This run uses the ASAP7 PDK with modified .lib files. The gates' delay, capacitance and power values were changed, so the results differ from those of the original ASAP7. The other PDK files (.lef, .gds, wire RC) are unchanged.

[config.mk]
export PLATFORM = asap7
export DESIGN_NAME = mult_div_unit_iter
export DESIGN_NICKNAME = d
export VERILOG_FILES = /design/src/rtl/mult_div_unit_iter.sv
export SDC_FILE = /design/constraint.sdc
export NUM_CORES = 1
export LEC_CHECK = 0
export BUFFER_PORTS_ARGS = -buffer_cell BUFx2_ASAP7_75t_R
export CORE_MARGIN = 2.5
export CORE_UTILIZATION = 56
export CORNER = TC
export DETAILED_ROUTE_END_ITERATION = 8
export GPL_ROUTABILITY_DRIVEN = 0
export PLACE_DENSITY = 0.8
export SLEW_MARGIN = 20
export SYNTH_ARGS = -nofsm -noshare
export SYNTH_HDL_FRONTEND = slang
export SYNTH_SLANG_ARGS = --single-unit
export TC_NLDM_LIB_FILES = /design/modified/asap7sc7p5t_AO_RVT_TT_nldm_211120.lib /design/modified/asap7sc7p5t_INVBUF_RVT_TT_nldm_220122.lib /design/modified/asap7sc7p5t_OA_RVT_TT_nldm_211120.lib /design/modified/asap7sc7p5t_SIMPLE_RVT_TT_nldm_211120.lib /design/modified/asap7sc7p5t_SEQ_RVT_TT_nldm_220123.lib
[constraint.sdc]
# times in ps, capacitances in fF
create_clock -name clk -period 396 [get_ports clk]
set_input_delay 79.2 -clock clk [delete_from_list [all_inputs] [get_ports clk]]
set_output_delay 79.2 -clock clk [all_outputs]
set_load 1 [all_outputs]
[src/rtl/mult_div_unit_iter.sv]
// Iterative shift-add MULT/MULTU unit with HI/LO registers and MTHI/MTLO write port.
// Product appears on hi/lo WIDTH+2 edges after issue; busy stalls issue upstream meanwhile.
module mult_div_unit_iter #(
    parameter int WIDTH = 32,
    parameter int CNT_W = 6
) (
    input  logic             clk,
    input  logic             reset,
    input  logic             start,
    input  logic             sign_mode,
    input  logic [WIDTH-1:0] src_a,
    input  logic [WIDTH-1:0] src_b,
    input  logic             wr_hi,
    input  logic             wr_lo,
    input  logic [WIDTH-1:0] wr_data,
    output logic             busy,
    output logic             done,
    output logic [WIDTH-1:0] hi,
    output logic [WIDTH-1:0] lo
);

    typedef enum logic [1:0] {
        IDLE   = 2'd0,
        RUN    = 2'd1,
        FINISH = 2'd2
    } state_t;

    state_t             state;
    logic [CNT_W-1:0]   count;
    logic [2*WIDTH-1:0] acc;
    logic [2*WIDTH-1:0] mcand;
    logic [WIDTH-1:0]   mplier;
    logic               neg_flag;

    logic [WIDTH-1:0]   mag_a;
    logic [WIDTH-1:0]   mag_b;
    logic [2*WIDTH-1:0] acc_res;
    logic               accept;

    // The most-negative value negates to itself, which is already its correct unsigned magnitude.
    assign mag_a   = (sign_mode && src_a[WIDTH-1]) ? (~src_a + 1'b1) : src_a;
    assign mag_b   = (sign_mode && src_b[WIDTH-1]) ? (~src_b + 1'b1) : src_b;
    assign acc_res = neg_flag ? (~acc + 1'b1) : acc;

    assign accept = start && (state == IDLE);
    assign busy   = accept || (state != IDLE);

    always_ff @(posedge clk or negedge reset) begin
        if (!reset) begin
            state    <= IDLE;
            count    <= '0;
            acc      <= '0;
            mcand    <= '0;
            mplier   <= '0;
            neg_flag <= 1'b0;
            done     <= 1'b0;
            hi       <= '0;
            lo       <= '0;
        end else begin
            done <= 1'b0;
            case (state)
                IDLE: begin
                    if (start) begin
                        // Issue takes priority; any MTHI/MTLO in the same cycle is dropped.
                        mcand    <= {{WIDTH{1'b0}}, mag_a};
                        mplier   <= mag_b;
                        neg_flag <= sign_mode && (src_a[WIDTH-1] ^ src_b[WIDTH-1]);
                        acc      <= '0;
                        count    <= CNT_W'(WIDTH);
                        state    <= RUN;
                    end else begin
                        if (wr_hi) hi <= wr_data;
                        if (wr_lo) lo <= wr_data;
                    end
                end
                RUN: begin
                    if (mplier[0]) acc <= acc + mcand;
                    mcand  <= mcand << 1;
                    mplier <= mplier >> 1;
                    count  <= count - 1'b1;
                    if (count == CNT_W'(1)) state <= FINISH;
                end
                FINISH: begin
                    {hi, lo} <= acc_res;
                    done     <= 1'b1;
                    state    <= IDLE;
                end
                default: state <= IDLE;
            endcase
        end
    end

endmodule

[asap7_excerpts/config.mk]
# Some lines of asap7/config.mk
# The design's config.mk overrides what is set with ?=.
export DONT_USE_CELLS          = *x1p*_ASAP7* *xp*_ASAP7*
export DONT_USE_CELLS          += SDF* ICG*
export IO_PLACER_H             ?= M4
export IO_PLACER_V             ?= M5
export MIN_ROUTING_LAYER       ?= M2
export MIN_CLK_ROUTING_LAYER   ?= M4
export MAX_ROUTING_LAYER       ?= M7
[asap7_excerpts/tech.lef]
# Some lines of asap7/lef/asap7_tech_1x_201209.lef
LAYER M2
  TYPE ROUTING ;
  DIRECTION HORIZONTAL ;
  WIDTH 0.018 ;
  PITCH 0.045 0.036 ;
END M2
LAYER M3
  TYPE ROUTING ;
  DIRECTION VERTICAL ;
  PITCH 0.036 ;
  WIDTH 0.018 ;
END M3
LAYER M4
  TYPE ROUTING ;
  DIRECTION HORIZONTAL ;
  PITCH 0.048 ;
  WIDTH 0.024 ;
END M4
LAYER M5
  TYPE ROUTING ;
  DIRECTION VERTICAL ;
  PITCH 0.048 ;
  WIDTH 0.024 ;
END M5
LAYER M6
  TYPE ROUTING ;
  DIRECTION HORIZONTAL ;
  PITCH 0.064 ;
  WIDTH 0.032 ;
END M6
LAYER M7
  TYPE ROUTING ;
  DIRECTION VERTICAL ;
  PITCH 0.064 ;
  WIDTH 0.032 ;
  TYPE ROUTING ;
  DIRECTION VERTICAL ;
END M7
# Some lines of asap7/lef/asap7sc7p5t_28_R_1x_220121a.lef
SITE asap7sc7p5t
  CLASS CORE ;
  SIZE 0.054 BY 0.270 ;
END asap7sc7p5t
[asap7_excerpts/setRC.tcl]
# Some lines of asap7/setRC.tcl
# kohm/um and fF/um, for estimates until the routed wires are extracted.
set_layer_rc -layer M2 -resistance 4.62311E-02 -capacitance 1.84542E-01
set_layer_rc -layer M3 -resistance 3.63251E-02 -capacitance 1.53955E-01
set_layer_rc -layer M4 -resistance 2.03083E-02 -capacitance 1.89434E-01
set_layer_rc -layer M5 -resistance 1.93005E-02 -capacitance 1.71593E-01
set_layer_rc -layer M6 -resistance 1.18619E-02 -capacitance 1.76146E-01
set_layer_rc -layer M7 -resistance 1.25311E-02 -capacitance 1.47030E-01
set_wire_rc -signal -resistance 3.23151E-02 -capacitance 1.73323E-01
set_wire_rc -clock -resistance 5.13971E-02 -capacitance 1.44549E-01
[asap7_excerpts/modified/cells.lib]
/* modified .lib: these are not the original PDK's values */
/* An excerpt, not the whole library; the values are the modified ones that the flow read. Cells:
   for some kinds of gate, the type with the most instances after synthesis. Some cells of the worst
   setup path after synthesis are included. Delay tables are given for some arcs of that path, cut
   to the rows and columns near its slews and loads. Of an arc's conditions, only those that set its
   delay on the path are kept. The other tables are samples, cut to their first index points. Units
   and nominal conditions, the same in each file, are given once. Everything else is left out. */
/* /design/modified/asap7sc7p5t_AO_RVT_TT_nldm_211120.lib (modified) */
library (asap7sc7p5t_AO_RVT_TT_nldm_211120) {
  delay_model : table_lookup;
  capacitive_load_unit (1,ff);
  leakage_power_unit : "1pW";
  time_unit : "1ps";
  voltage_unit : "1V";
  nom_voltage : 0.7;
  lu_table_template (delay_template_7x7_x1) {
    variable_1 : input_net_transition;
    variable_2 : total_output_net_capacitance;
  }
  power_lut_template (power_template_7x7_x1) {
    variable_1 : input_transition_time;
    variable_2 : total_output_net_capacitance;
  }
  cell (AO21x1_ASAP7_75t_R) {
    area : 0.08748;
    leakage_power () {
      value : 107.986;
    }
    pin (Y) {
      direction : output;
      function : "(A1 * A2) + (B)";
      max_capacitance : 46.08;
      internal_power () {
        related_pin : "B";
        when : "(!A1 * !A2)";
        rise_power (power_template_7x7_x1) {
          index_1 ("5, 10, 20");
          index_2 ("0.72, 1.44, 2.88");
          values ( \
            "0.100061, 0.104075, 0.107361", \
            "0.0959429, 0.0997296, 0.103136", \
            "0.0919076, 0.0950991, 0.099398" \
          );
        }
      }
    }
    pin (A1) {
      direction : input;
      capacitance : 0.422579;
    }
    pin (A2) {
      direction : input;
      capacitance : 0.433215;
    }
    pin (B) {
      direction : input;
      capacitance : 0.43376;
    }
  }
  cell (AO221x1_ASAP7_75t_R) {
    area : 0.1458;
    pin (Y) {
      direction : output;
      function : "(A1 * A2) + (B1 * B2) + (C)";
      max_capacitance : 46.08;
      timing () {
        related_pin : "A2";
        timing_sense : positive_unate;
        timing_type : combinational;
        when : "(A1 * B1 * !B2 * !C)";
        cell_fall (delay_template_7x7_x1) {
          index_1 ("5, 10");
          index_2 ("1.44, 2.88");
          values ( \
            "40.2668, 47.5291", \
            "41.878, 49.1248" \
          );
        }
      }
    }
    pin (A1) {
      direction : input;
      capacitance : 0.358652;
    }
    pin (A2) {
      direction : input;
      capacitance : 0.332581;
    }
    pin (B1) {
      direction : input;
      capacitance : 0.393555;
    }
    pin (B2) {
      direction : input;
      capacitance : 0.368565;
    }
    pin (C) {
      direction : input;
      capacitance : 0.36606;
    }
  }
  cell (AO221x2_ASAP7_75t_R) {
    area : 0.16038;
    pin (Y) {
      direction : output;
      function : "(A1 * A2) + (B1 * B2) + (C)";
      max_capacitance : 92.16;
      timing () {
        related_pin : "B2";
        timing_sense : positive_unate;
        timing_type : combinational;
        when : "(A1 * !A2 * B1 * !C)";
        cell_fall (delay_template_7x7_x1) {
          index_1 ("5, 10, 20");
          index_2 ("1.44, 2.88");
          values ( \
            "41.5482, 46.6371", \
            "43.0932, 48.1668", \
            "46.4419, 51.5268" \
          );
        }
      }
    }
    pin (A1) {
      direction : input;
      capacitance : 0.358226;
    }
    pin (A2) {
      direction : input;
      capacitance : 0.332222;
    }
    pin (B1) {
      direction : input;
      capacitance : 0.393345;
    }
    pin (B2) {
      direction : input;
      capacitance : 0.368384;
    }
    pin (C) {
      direction : input;
      capacitance : 0.365775;
    }
  }
}
/* /design/modified/asap7sc7p5t_INVBUF_RVT_TT_nldm_220122.lib (modified) */
library (asap7sc7p5t_INVBUF_RVT_TT_nldm_211120) {
  lu_table_template (delay_template_7x7_x1) {
    variable_1 : input_net_transition;
    variable_2 : total_output_net_capacitance;
  }
  cell (BUFx2_ASAP7_75t_R) {
    area : 0.0729;
    leakage_power () {
      value : 105.048;
    }
    pin (Y) {
      direction : output;
      function : "A";
      max_capacitance : 92.16;
      timing () {
        related_pin : "A";
        timing_sense : positive_unate;
        timing_type : combinational;
        cell_rise (delay_template_7x7_x1) {
          index_1 ("5, 10, 20");
          index_2 ("1.44, 2.88, 5.76");
          values ( \
            "11.826, 14.1413, 18.3136", \
            "13.0674, 15.3341, 19.5828", \
            "15.3233, 17.6053, 21.7592" \
          );
        }
      }
    }
    pin (A) {
      direction : input;
      capacitance : 0.42208;
    }
  }
  cell (INVx1_ASAP7_75t_R) {
    area : 0.04374;
    leakage_power () {
      value : 56.7863;
    }
    pin (Y) {
      direction : output;
      function : "!A";
      max_capacitance : 46.08;
      timing () {
        related_pin : "A";
        timing_sense : negative_unate;
        timing_type : combinational;
        cell_rise (delay_template_7x7_x1) {
          index_1 ("5, 10, 20");
          index_2 ("0.72, 1.44");
          values ( \
            "8.42672, 12.0063", \
            "10.6132, 14.1714", \
            "14.1437, 18.6277" \
          );
        }
      }
    }
    pin (A) {
      direction : input;
      capacitance : 0.483544;
    }
  }
}
/* /design/modified/asap7sc7p5t_OA_RVT_TT_nldm_211120.lib (modified) */
library (asap7sc7p5t_OA_RVT_TT_nldm_211120) {
  lu_table_template (delay_template_7x7_x1) {
    variable_1 : input_net_transition;
    variable_2 : total_output_net_capacitance;
  }
  cell (OA21x2_ASAP7_75t_R) {
    area : 0.10206;
    leakage_power () {
      value : 112.028;
    }
    pin (Y) {
      direction : output;
      function : "(A1 * B) + (A2 * B)";
      max_capacitance : 92.16;
    }
    pin (A1) {
      direction : input;
      capacitance : 0.460388;
    }
    pin (A2) {
      direction : input;
      capacitance : 0.48546;
    }
    pin (B) {
      direction : input;
      capacitance : 0.475303;
    }
  }
  cell (OAI21x1_ASAP7_75t_R) {
    area : 0.11664;
    pin (Y) {
      direction : output;
      function : "(!A1 * !A2) + (!B)";
      max_capacitance : 46.08;
      timing () {
        related_pin : "A2";
        timing_sense : negative_unate;
        timing_type : combinational;
        cell_fall (delay_template_7x7_x1) {
          index_1 ("5, 10");
          index_2 ("0.72, 1.44, 2.88, 5.76");
          values ( \
            "5.79453, 7.32, 10.3342, 16.3146", \
            "6.67978, 8.21827, 11.2486, 17.2365" \
          );
        }
      }
    }
    pin (A1) {
      direction : input;
      capacitance : 0.923292;
    }
    pin (A2) {
      direction : input;
      capacitance : 0.790573;
    }
    pin (B) {
      direction : input;
      capacitance : 1.03807;
    }
  }
}
/* /design/modified/asap7sc7p5t_SIMPLE_RVT_TT_nldm_211120.lib (modified) */
library (asap7sc7p5t_SIMPLE_RVT_TT_nldm_211120) {
  lu_table_template (delay_template_7x7_x1) {
    variable_1 : input_net_transition;
    variable_2 : total_output_net_capacitance;
  }
  power_lut_template (power_template_7x7_x1) {
    variable_1 : input_transition_time;
    variable_2 : total_output_net_capacitance;
  }
  cell (AND2x2_ASAP7_75t_R) {
    area : 0.08748;
    leakage_power () {
      value : 107.846;
    }
    pin (Y) {
      direction : output;
      function : "(A * B)";
      max_capacitance : 92.16;
      timing () {
        related_pin : "A";
        timing_sense : positive_unate;
        timing_type : combinational;
        cell_rise (delay_template_7x7_x1) {
          index_1 ("5, 10");
          index_2 ("1.44, 2.88");
          values ( \
            "18.6405, 22.0778", \
            "19.8025, 23.2294" \
          );
        }
      }
    }
    pin (A) {
      direction : input;
      capacitance : 0.41566;
    }
    pin (B) {
      direction : input;
      capacitance : 0.452637;
    }
  }
  cell (MAJx2_ASAP7_75t_R) {
    area : 0.13122;
    leakage_power () {
      value : 135.682;
    }
    pin (Y) {
      direction : output;
      function : "(A * B) + (A * C) + (B * C)";
      max_capacitance : 92.16;
      timing () {
        related_pin : "C";
        timing_sense : positive_unate;
        timing_type : combinational;
        when : "(A * !B)";
        cell_rise (delay_template_7x7_x1) {
          index_1 ("10, 20, 40");
          index_2 ("1.44, 2.88");
          values ( \
            "18.2735, 21.0755", \
            "20.1673, 22.9527", \
            "23.3611, 26.1888" \
          );
        }
      }
    }
    pin (A) {
      direction : input;
      capacitance : 0.466142;
    }
    pin (B) {
      direction : input;
      capacitance : 0.879614;
    }
    pin (C) {
      direction : input;
      capacitance : 0.748028;
    }
  }
  cell (NAND2x1_ASAP7_75t_R) {
    area : 0.08748;
    leakage_power () {
      value : 90.3231;
    }
    pin (Y) {
      direction : output;
      function : "(!A) + (!B)";
      max_capacitance : 46.08;
      timing () {
        related_pin : "A";
        timing_sense : negative_unate;
        timing_type : combinational;
        cell_rise (delay_template_7x7_x1) {
          index_1 ("5, 10");
          index_2 ("0.72, 1.44, 2.88");
          values ( \
            "8.92431, 11.4735, 16.4456", \
            "10.3995, 13.0324, 17.9879" \
          );
        }
      }
    }
    pin (A) {
      direction : input;
      capacitance : 1.00008;
    }
    pin (B) {
      direction : input;
      capacitance : 1.00023;
    }
  }
  cell (NOR2x1_ASAP7_75t_R) {
    area : 0.08748;
    leakage_power () {
      value : 95.1928;
    }
    pin (Y) {
      direction : output;
      function : "(!A * !B)";
      max_capacitance : 46.08;
      timing () {
        related_pin : "A";
        timing_sense : negative_unate;
        timing_type : combinational;
        cell_fall (delay_template_7x7_x1) {
          index_1 ("20, 40, 80");
          index_2 ("0.72, 1.44, 2.88");
          values ( \
            "14.4807, 17.4124, 22.575", \
            "19.1958, 23.3093, 29.7489", \
            "25.9556, 31.173, 40.0663" \
          );
        }
      }
    }
    pin (A) {
      direction : input;
      capacitance : 0.730993;
    }
    pin (B) {
      direction : input;
      capacitance : 0.742541;
    }
  }
  cell (OR2x2_ASAP7_75t_R) {
    area : 0.08748;
    leakage_power () {
      value : 165.205;
    }
    pin (Y) {
      direction : output;
      function : "(A) + (B)";
      max_capacitance : 92.16;
      timing () {
        related_pin : "A";
        timing_sense : positive_unate;
        timing_type : combinational;
        cell_rise (delay_template_7x7_x1) {
          index_1 ("5, 10, 20");
          index_2 ("1.44, 2.88, 5.76");
          values ( \
            "12.1486, 14.3638, 18.3265", \
            "13.3069, 15.5326, 19.4971", \
            "15.518, 17.7149, 21.6778" \
          );
        }
      }
    }
    pin (A) {
      direction : input;
      capacitance : 0.481381;
    }
    pin (B) {
      direction : input;
      capacitance : 0.494726;
    }
  }
  cell (TIEHIx1_ASAP7_75t_R) {
    area : 0.04374;
    leakage_power () {
      value : 0.543636;
    }
    pin (H) {
      direction : output;
      function : "1";
    }
  }
  cell (XNOR2x1_ASAP7_75t_R) {
    area : 0.17496;
    pin (Y) {
      direction : output;
      function : "(A * B) + (!A * !B)";
      max_capacitance : 46.08;
      timing () {
        related_pin : "B";
        timing_sense : positive_unate;
        timing_type : combinational;
        when : "A";
        cell_fall (delay_template_7x7_x1) {
          index_1 ("10, 20, 40, 80");
          index_2 ("0.72, 1.44, 2.88");
          values ( \
            "18.7926, 21.1649, 25.5345", \
            "22.2421, 24.6182, 28.9761", \
            "27.9259, 30.3458, 34.7931", \
            "35.7812, 38.2851, 42.7625" \
          );
        }
      }
    }
    pin (A) {
      direction : input;
      capacitance : 1.50436;
    }
    pin (B) {
      direction : input;
      capacitance : 1.50119;
    }
  }
  cell (XNOR2x2_ASAP7_75t_R) {
    area : 0.16038;
    leakage_power () {
      value : 160.845;
    }
    pin (Y) {
      direction : output;
      function : "(A * B) + (!A * !B)";
      max_capacitance : 92.16;
      internal_power () {
        related_pin : "B";
        when : "!A";
        rise_power (power_template_7x7_x1) {
          index_1 ("5, 10");
          index_2 ("1.44, 2.88");
          values ( \
            "0.386856, 0.393048", \
            "0.383728, 0.389664" \
          );
        }
      }
    }
    pin (A) {
      direction : input;
      capacitance : 0.962928;
    }
    pin (B) {
      direction : input;
      capacitance : 0.930945;
    }
  }
}
/* /design/modified/asap7sc7p5t_SEQ_RVT_TT_nldm_220123.lib (modified) */
library (asap7sc7p5t_SEQ_RVT_TT_nldm_220123) {
  lu_table_template (delay_template_7x7) {
    variable_1 : input_net_transition;
    variable_2 : total_output_net_capacitance;
  }
  power_lut_template (passive_power_template_7x1) {
    variable_1 : input_transition_time;
  }
  cell (DFFASRHQNx1_ASAP7_75t_R) {
    area : 0.37908;
    leakage_power () {
      value : 178.904;
    }
    pin (QN) {
      direction : output;
      function : "IQN";
      max_capacitance : 46.08;
      timing () {
        related_pin : "CLK";
        timing_sense : non_unate;
        timing_type : rising_edge;
        cell_rise (delay_template_7x7) {
          index_1 ("5, 10");
          index_2 ("1.44, 2.88");
          values ( \
            "61.5551, 70.8517", \
            "63.4332, 72.7361" \
          );
        }
      }
    }
    pin (CLK) {
      direction : input;
      capacitance : 0.462899;
      internal_power () {
        when : "(!D * !RESETN * !SETN * !QN)";
        rise_power (passive_power_template_7x1) {
          index_1 ("5, 10");
          values ( \
            "0.19492, 0.192799" \
          );
        }
      }
    }
    pin (D) {
      direction : input;
      capacitance : 0.561679;
    }
    pin (RESETN) {
      direction : input;
      capacitance : 0.73979;
    }
    pin (SETN) {
      direction : input;
      capacitance : 1.07945;
    }
    ff (IQN,IQNN) {
      clear : "!SETN";
      clocked_on : "CLK";
      next_state : "!D";
      preset : "!RESETN";
    }
  }
}
# results with the modified .lib
Use of the excerpt's cells after synthesis.
Instances and area: DFFASRHQNx1 (number 234, area of all instances 88.705 um^2); BUFx2 (number 221, area of all instances 16.111 um^2); AO21x1 (number 197, area of all instances 17.234 um^2); XNOR2x2 (number 151, area of all instances 24.217 um^2); OA21x2 (number 151, area of all instances 15.411 um^2); INVx1 (number 143, area of all instances 6.255 um^2); OAI21x1 (number 118, area of all instances 13.764 um^2); NAND2x1 (number 113, area of all instances 9.885 um^2); AND2x2 (number 108, area of all instances 9.448 um^2); OR2x2 (number 70, area of all instances 6.124 um^2); NOR2x1 (number 37, area of all instances 3.237 um^2); MAJx2 (number 28, area of all instances 3.674 um^2); AO221x1 (number 23, area of all instances 3.353 um^2); XNOR2x1 (number 3, area of all instances 0.525 um^2); AO221x2 (number 1, area of all instances 0.160 um^2); TIEHIx1 (number 1, area of all instances 0.044 um^2); other types (33) (number 703, area of all instances 89.390 um^2); total (number 2302, area of all instances 307.536 um^2).

Slew, load and delay along the worst setup path after synthesis. No wires, ideal clock.

Path type: reg2reg. Launch clock arrival: 0.0 ps.

Arc by arc: DFFASRHQNx1 (pins CLK->QN, edge in and out rise->rise, input slew 0.0 ps, fanout 5, load capacitance 2.59 fF, cell delay 67.1 ps, arrival at the output 67.1 ps); NOR2x1 (pins A->Y, edge in and out rise->fall, input slew 40.0 ps, fanout 1, load capacitance 1.17 fF, cell delay 21.7 ps, arrival at the output 88.8 ps); FAx1 (pins CI->CON, edge in and out fall->rise, input slew 21.8 ps, fanout 2, load capacitance 1.68 fF, cell delay 23.6 ps, arrival at the output 112.4 ps); MAJx2 (pins C->Y, edge in and out rise->rise, input slew 37.4 ps, fanout 2, load capacitance 1.28 fF, cell delay 22.6 ps, arrival at the output 135.0 ps); OAI21x1 (pins A2->Y, edge in and out rise->fall, input slew 9.1 ps, fanout 3, load capacitance 2.01 fF, cell delay 9.3 ps, arrival at the output 144.3 ps); AO221x2 (pins B2->Y, edge in and out fall->fall, input slew 13.1 ps, fanout 4, load capacitance 2.68 fF, cell delay 48.5 ps, arrival at the output 192.8 ps); AO21x1 (pins A1->Y, edge in and out fall->fall, input slew 23.2 ps, fanout 3, load capacitance 1.75 fF, cell delay 36.0 ps, arrival at the output 228.8 ps); OA21x2 (pins A1->Y, edge in and out fall->fall, input slew 20.3 ps, fanout 2, load capacitance 0.81 fF, cell delay 19.1 ps, arrival at the output 247.9 ps); AO221x1 (pins A2->Y, edge in and out fall->fall, input slew 6.8 ps, fanout 3, load capacitance 2.54 fF, cell delay 46.4 ps, arrival at the output 294.3 ps); AO21x1 (pins A1->Y, edge in and out fall->fall, input slew 29.4 ps, fanout 2, load capacitance 2.17 fF, cell delay 40.0 ps, arrival at the output 334.3 ps); XNOR2x1 (pins B->Y, edge in and out fall->fall, input slew 23.7 ps, fanout 1, load capacitance 0.91 fF, cell delay 23.9 ps, arrival at the output 358.2 ps); OAI21x1 (pins A1->Y, edge in and out fall->rise, input slew 14.4 ps, fanout 1, load capacitance 0.56 fF, cell delay 9.2 ps, arrival at the output 367.4 ps).

Arrival time: 367.4 ps. Required time: 374.4 ps. Slack: 7.0 ps.

# results with the modified .lib
==> flow_summary.toml <==
[outcome]
status = "finished, violations left"
violations = "setup timing"

[worst_setup_path]
cp_num_buf_inv = 1
path_max_fanout = 4
cpMaxStageDelayCell = "DFFASRHQNx1"
r2r_cells = 10
max_stage_delay_ps = 65
crit_top_cell = "AO21x1"
cp.arrival_ps = 444
crit_chain = "BUFx3 > OA222x2 > AOI211x1 > AO21x1 > AO222x2 > AO21x2 > AOI21x1 > XNOR2x2 > AO21x1 > OA21x2"
worst_ep_required_time_ps = 443
reg2reg_slack_ps = -1
setup.worst_path.end_class = "register"
crit_cells = 10
start_kind = "register"
criticalPathCategory = "register to register"
cp_top_family = "compound AO/OA/AOI/OAI gates"

[power_and_ir_drop]
p_total_mw = 0.941
p_per_area_nw_per_um2 = 2720
peakVddDrop_uv = 2350
p_leak_nw = 266

[yosys]
ys_warn_count = 1
synth_seq_cells = 234
netlist_instances = 2302
ys_types = 49
avgSynthCellArea_um2 = 0.134
ys_seq_area_frac = 0.288
syn_area_um2 = 308
ys.flop_type = "DFFASRHQNx1"
ys_async_sr_fraction = 1.00

[sta]
max_slew_margin = 0.281
finalSetupTns_ps = -1.09
hold_viol = 0
fin_crit_sh = 1.00
period_needed_ps = 397
rsz0062_at_grt = "yes"
skew_ps = 6.37
whs_ps = 26.3
fmax_mhz = 2520
tightestPinTransition_ps = 230
setup_slack_ps = -1.09
finalSetupViolations = 1
maxSlewViolCount = 0

[layout]
antennaDiodeCount = 0
final_nets = 2811
drive_gt1_frac = 0.436
syn_to_final_growth_pct = 12.4
mostFrequentLayoutCells = "DFFASRHQNx1, TIEHIx1, BUFx3"

[clock_tree]
clock_latency_ps = 58
clk_path_buf_depth = 3
cts-root-buf = "BUFx8"
numCtsBuffers = 18
ctsHtreeMaxLevel = 1
clkSinkCount = 234
postCtsHoldBufs = 0
clk_pin_slew_ps = 12
cts_tree = "built"

[global_routing]
overflow = 0
grt_max_degree = 122
grt_pass1_wl_mm = 12.0
grt_pass1_vias = 21500
grt.total_usage = 0.115

[floorplan]
dieArea_um2 = 808
dieWidth_um = 28.4
boundaryPins = 168
die_y_um = 28.4
initial_core_util = 0.566
rows = 86
coreArea_um2 = 543

[route]
route.detailed.drc = 0
wirelength_m2_mm = 2.62
wl_m3_mm = 3.85
routed_wl_mm = 7.99
ant_nets = 0
avgViaCountPerCell = 8.52
dr_wl_m4_mm = 1.29
dr.first_iter.drc_count = 686
wl_per_cell_um = 2.76
dr.pass1.iters = 4
vias = 24600

[job]
maxCapViolations = 0

[placement]
port-buffer-count = 167
dp_hpwl_mm = 6.27

[worst_hold_path]
min_path_type = "input pin to async pin"
cell usage after synthesis, types with 2 or more instances:
library cell	instances	area (um2)
INVx1	143	6.25
AOI211x1	16	2.80
BUFx3	10	0.875
AND4x1	82	8.37
XNOR2x2	151	24.2
OAI22x1	44	6.42
MAJx2	28	3.67
AOI221x1	13	2.65
BUFx2	221	16.1
AO21x1	197	17.2
AO221x1	23	3.35
DFFASRHQNx1	234	88.7
OA22x2	22	3.21
AO211x2	7	1.63
AO22x1	3	0.394
OR4x1	13	1.33
BUFx4f	3	0.350
BUFx6f	4	0.583
OR2x2	70	6.12
AND2x2	108	9.45
AO21x2	2	0.204
AOI21x1	90	10.5
OR5x1	6	0.700
AND4x2	4	0.467
XOR2x1	3	0.525
OA211x2	89	10.4
AND5x1	10	1.17
NAND3x1	6	0.962
NOR2x1	37	3.24
OAI21x1	118	13.8
AO32x1	7	0.816
OA21x2	151	15.4
OA31x2	4	0.875
NAND2x1	113	9.89
XNOR2x1	3	0.525
NOR3x1	6	0.962
XOR2x2	87	14.0
OR3x1	50	4.37
AOI22x1	18	2.62
AND3x1	67	5.86
OA222x2	31	5.42
path summary, 6_finish.rpt:
| check | from | to |
|---|---|---|
| worst min-delay path | reset | acc[47] |
| max in group asynchronous | reset | mcand[7] |
| min in group clk | src_b[31] | mplier[31] |
| worst max register to register | acc[1] | acc[25] |
| worst max-delay path | acc[1] | acc[25] |
| worst min register to register | mplier[3] | mplier[3] |
where the power goes:
| part | leakage (nW) | switching (mW) | total [mW] | internal (mW) |
|---|---|---|---|---|
| Sequential | 24.4 | 0 | 0.344 | 0.344 |
| Combinational | 233 | 0.0593 | 0.0987 | 0.0392 |
| Clock | 8.70 | 0.272 | 0.499 | 0.226 |
| Total | 266 | 0.331 | 0.941 | 0.609 |
layer usage:
| metal | vias up | global-route usage | share of wire |
|---|---|---|---|
| M7 | - | 0 | 0 |
| M6 | 2 | 0 | 0.00038 |
| M5 | 8 | 0.0224 | 0.029 |
| M4 | 177 | 0.0367 | 0.16 |
| M3 | 2132 | 0.231 | 0.48 |
| M2 | 13600 | 0.267 | 0.33 |
| M1 | 8734 | - | - |
registers in the layout, indices dropped and copies added, names as in the netlist:
name      count
lo           32
done          1
mcand        64
mplier       32
count         6
hi           32
state         2
acc          64
neg_flag      1
kinds of logic after synthesis:
family,Yosys count,share of synthesized area
compound gates,839,0.320
xor+xnor,244,0.128
fa+ha+maj,29,0.0126
buf+inv,381,0.0786
flops,234,0.288
other cells,1,0.000142
simple gates,574,0.173
worst register-to-register path, stage by stage, from the launching register on:
cell,delay [ps]
DFFASRHQNx1,65
BUFx3,17
OA222x2,24
AOI211x1,15
AO21x1,42
AO222x2,63
AO21x2,44
AOI21x1,29
XNOR2x2,44
AO21x1,25
OA21x2,18
area by class of cell:
type	instances	area (um2)
Fill cell	2683	197
Multi-Input combinational cell	1686	195
Sequential cell	234	88.7
Timing Repair Buffer	391	33.3
Tie cell	234	10.2
Inverter	143	6.28
Clock buffer	21	6.18
Tap cell	172	5.02
Clock inverter	11	1.39
metrics by stage:
| stage | cells | util | worst slack (ps) | area (um2) |
|---|---|---|---|---|
| after detailed placement | 2845 | 0.620 | 0.0737 | 337 |
| after global placement | 2845 | 0.620 | 4.96 | 337 |
| after global routing | 2892 | 0.637 | -5.69 | 346 |
| after floorplan | 2535 | - | 7.01 | 318 |
| after CTS | 2877 | 0.634 | 0.122 | 344 |
| final | 2892 | 0.637 | -1.09 | 346 |
what timing repair did:
action	CTS	global route
endpoints found under the setup margin	1	14
pin swaps	1	25
resized for setup	0	4
setup buffers	0	15
Power figures use the tool's default switching activity.
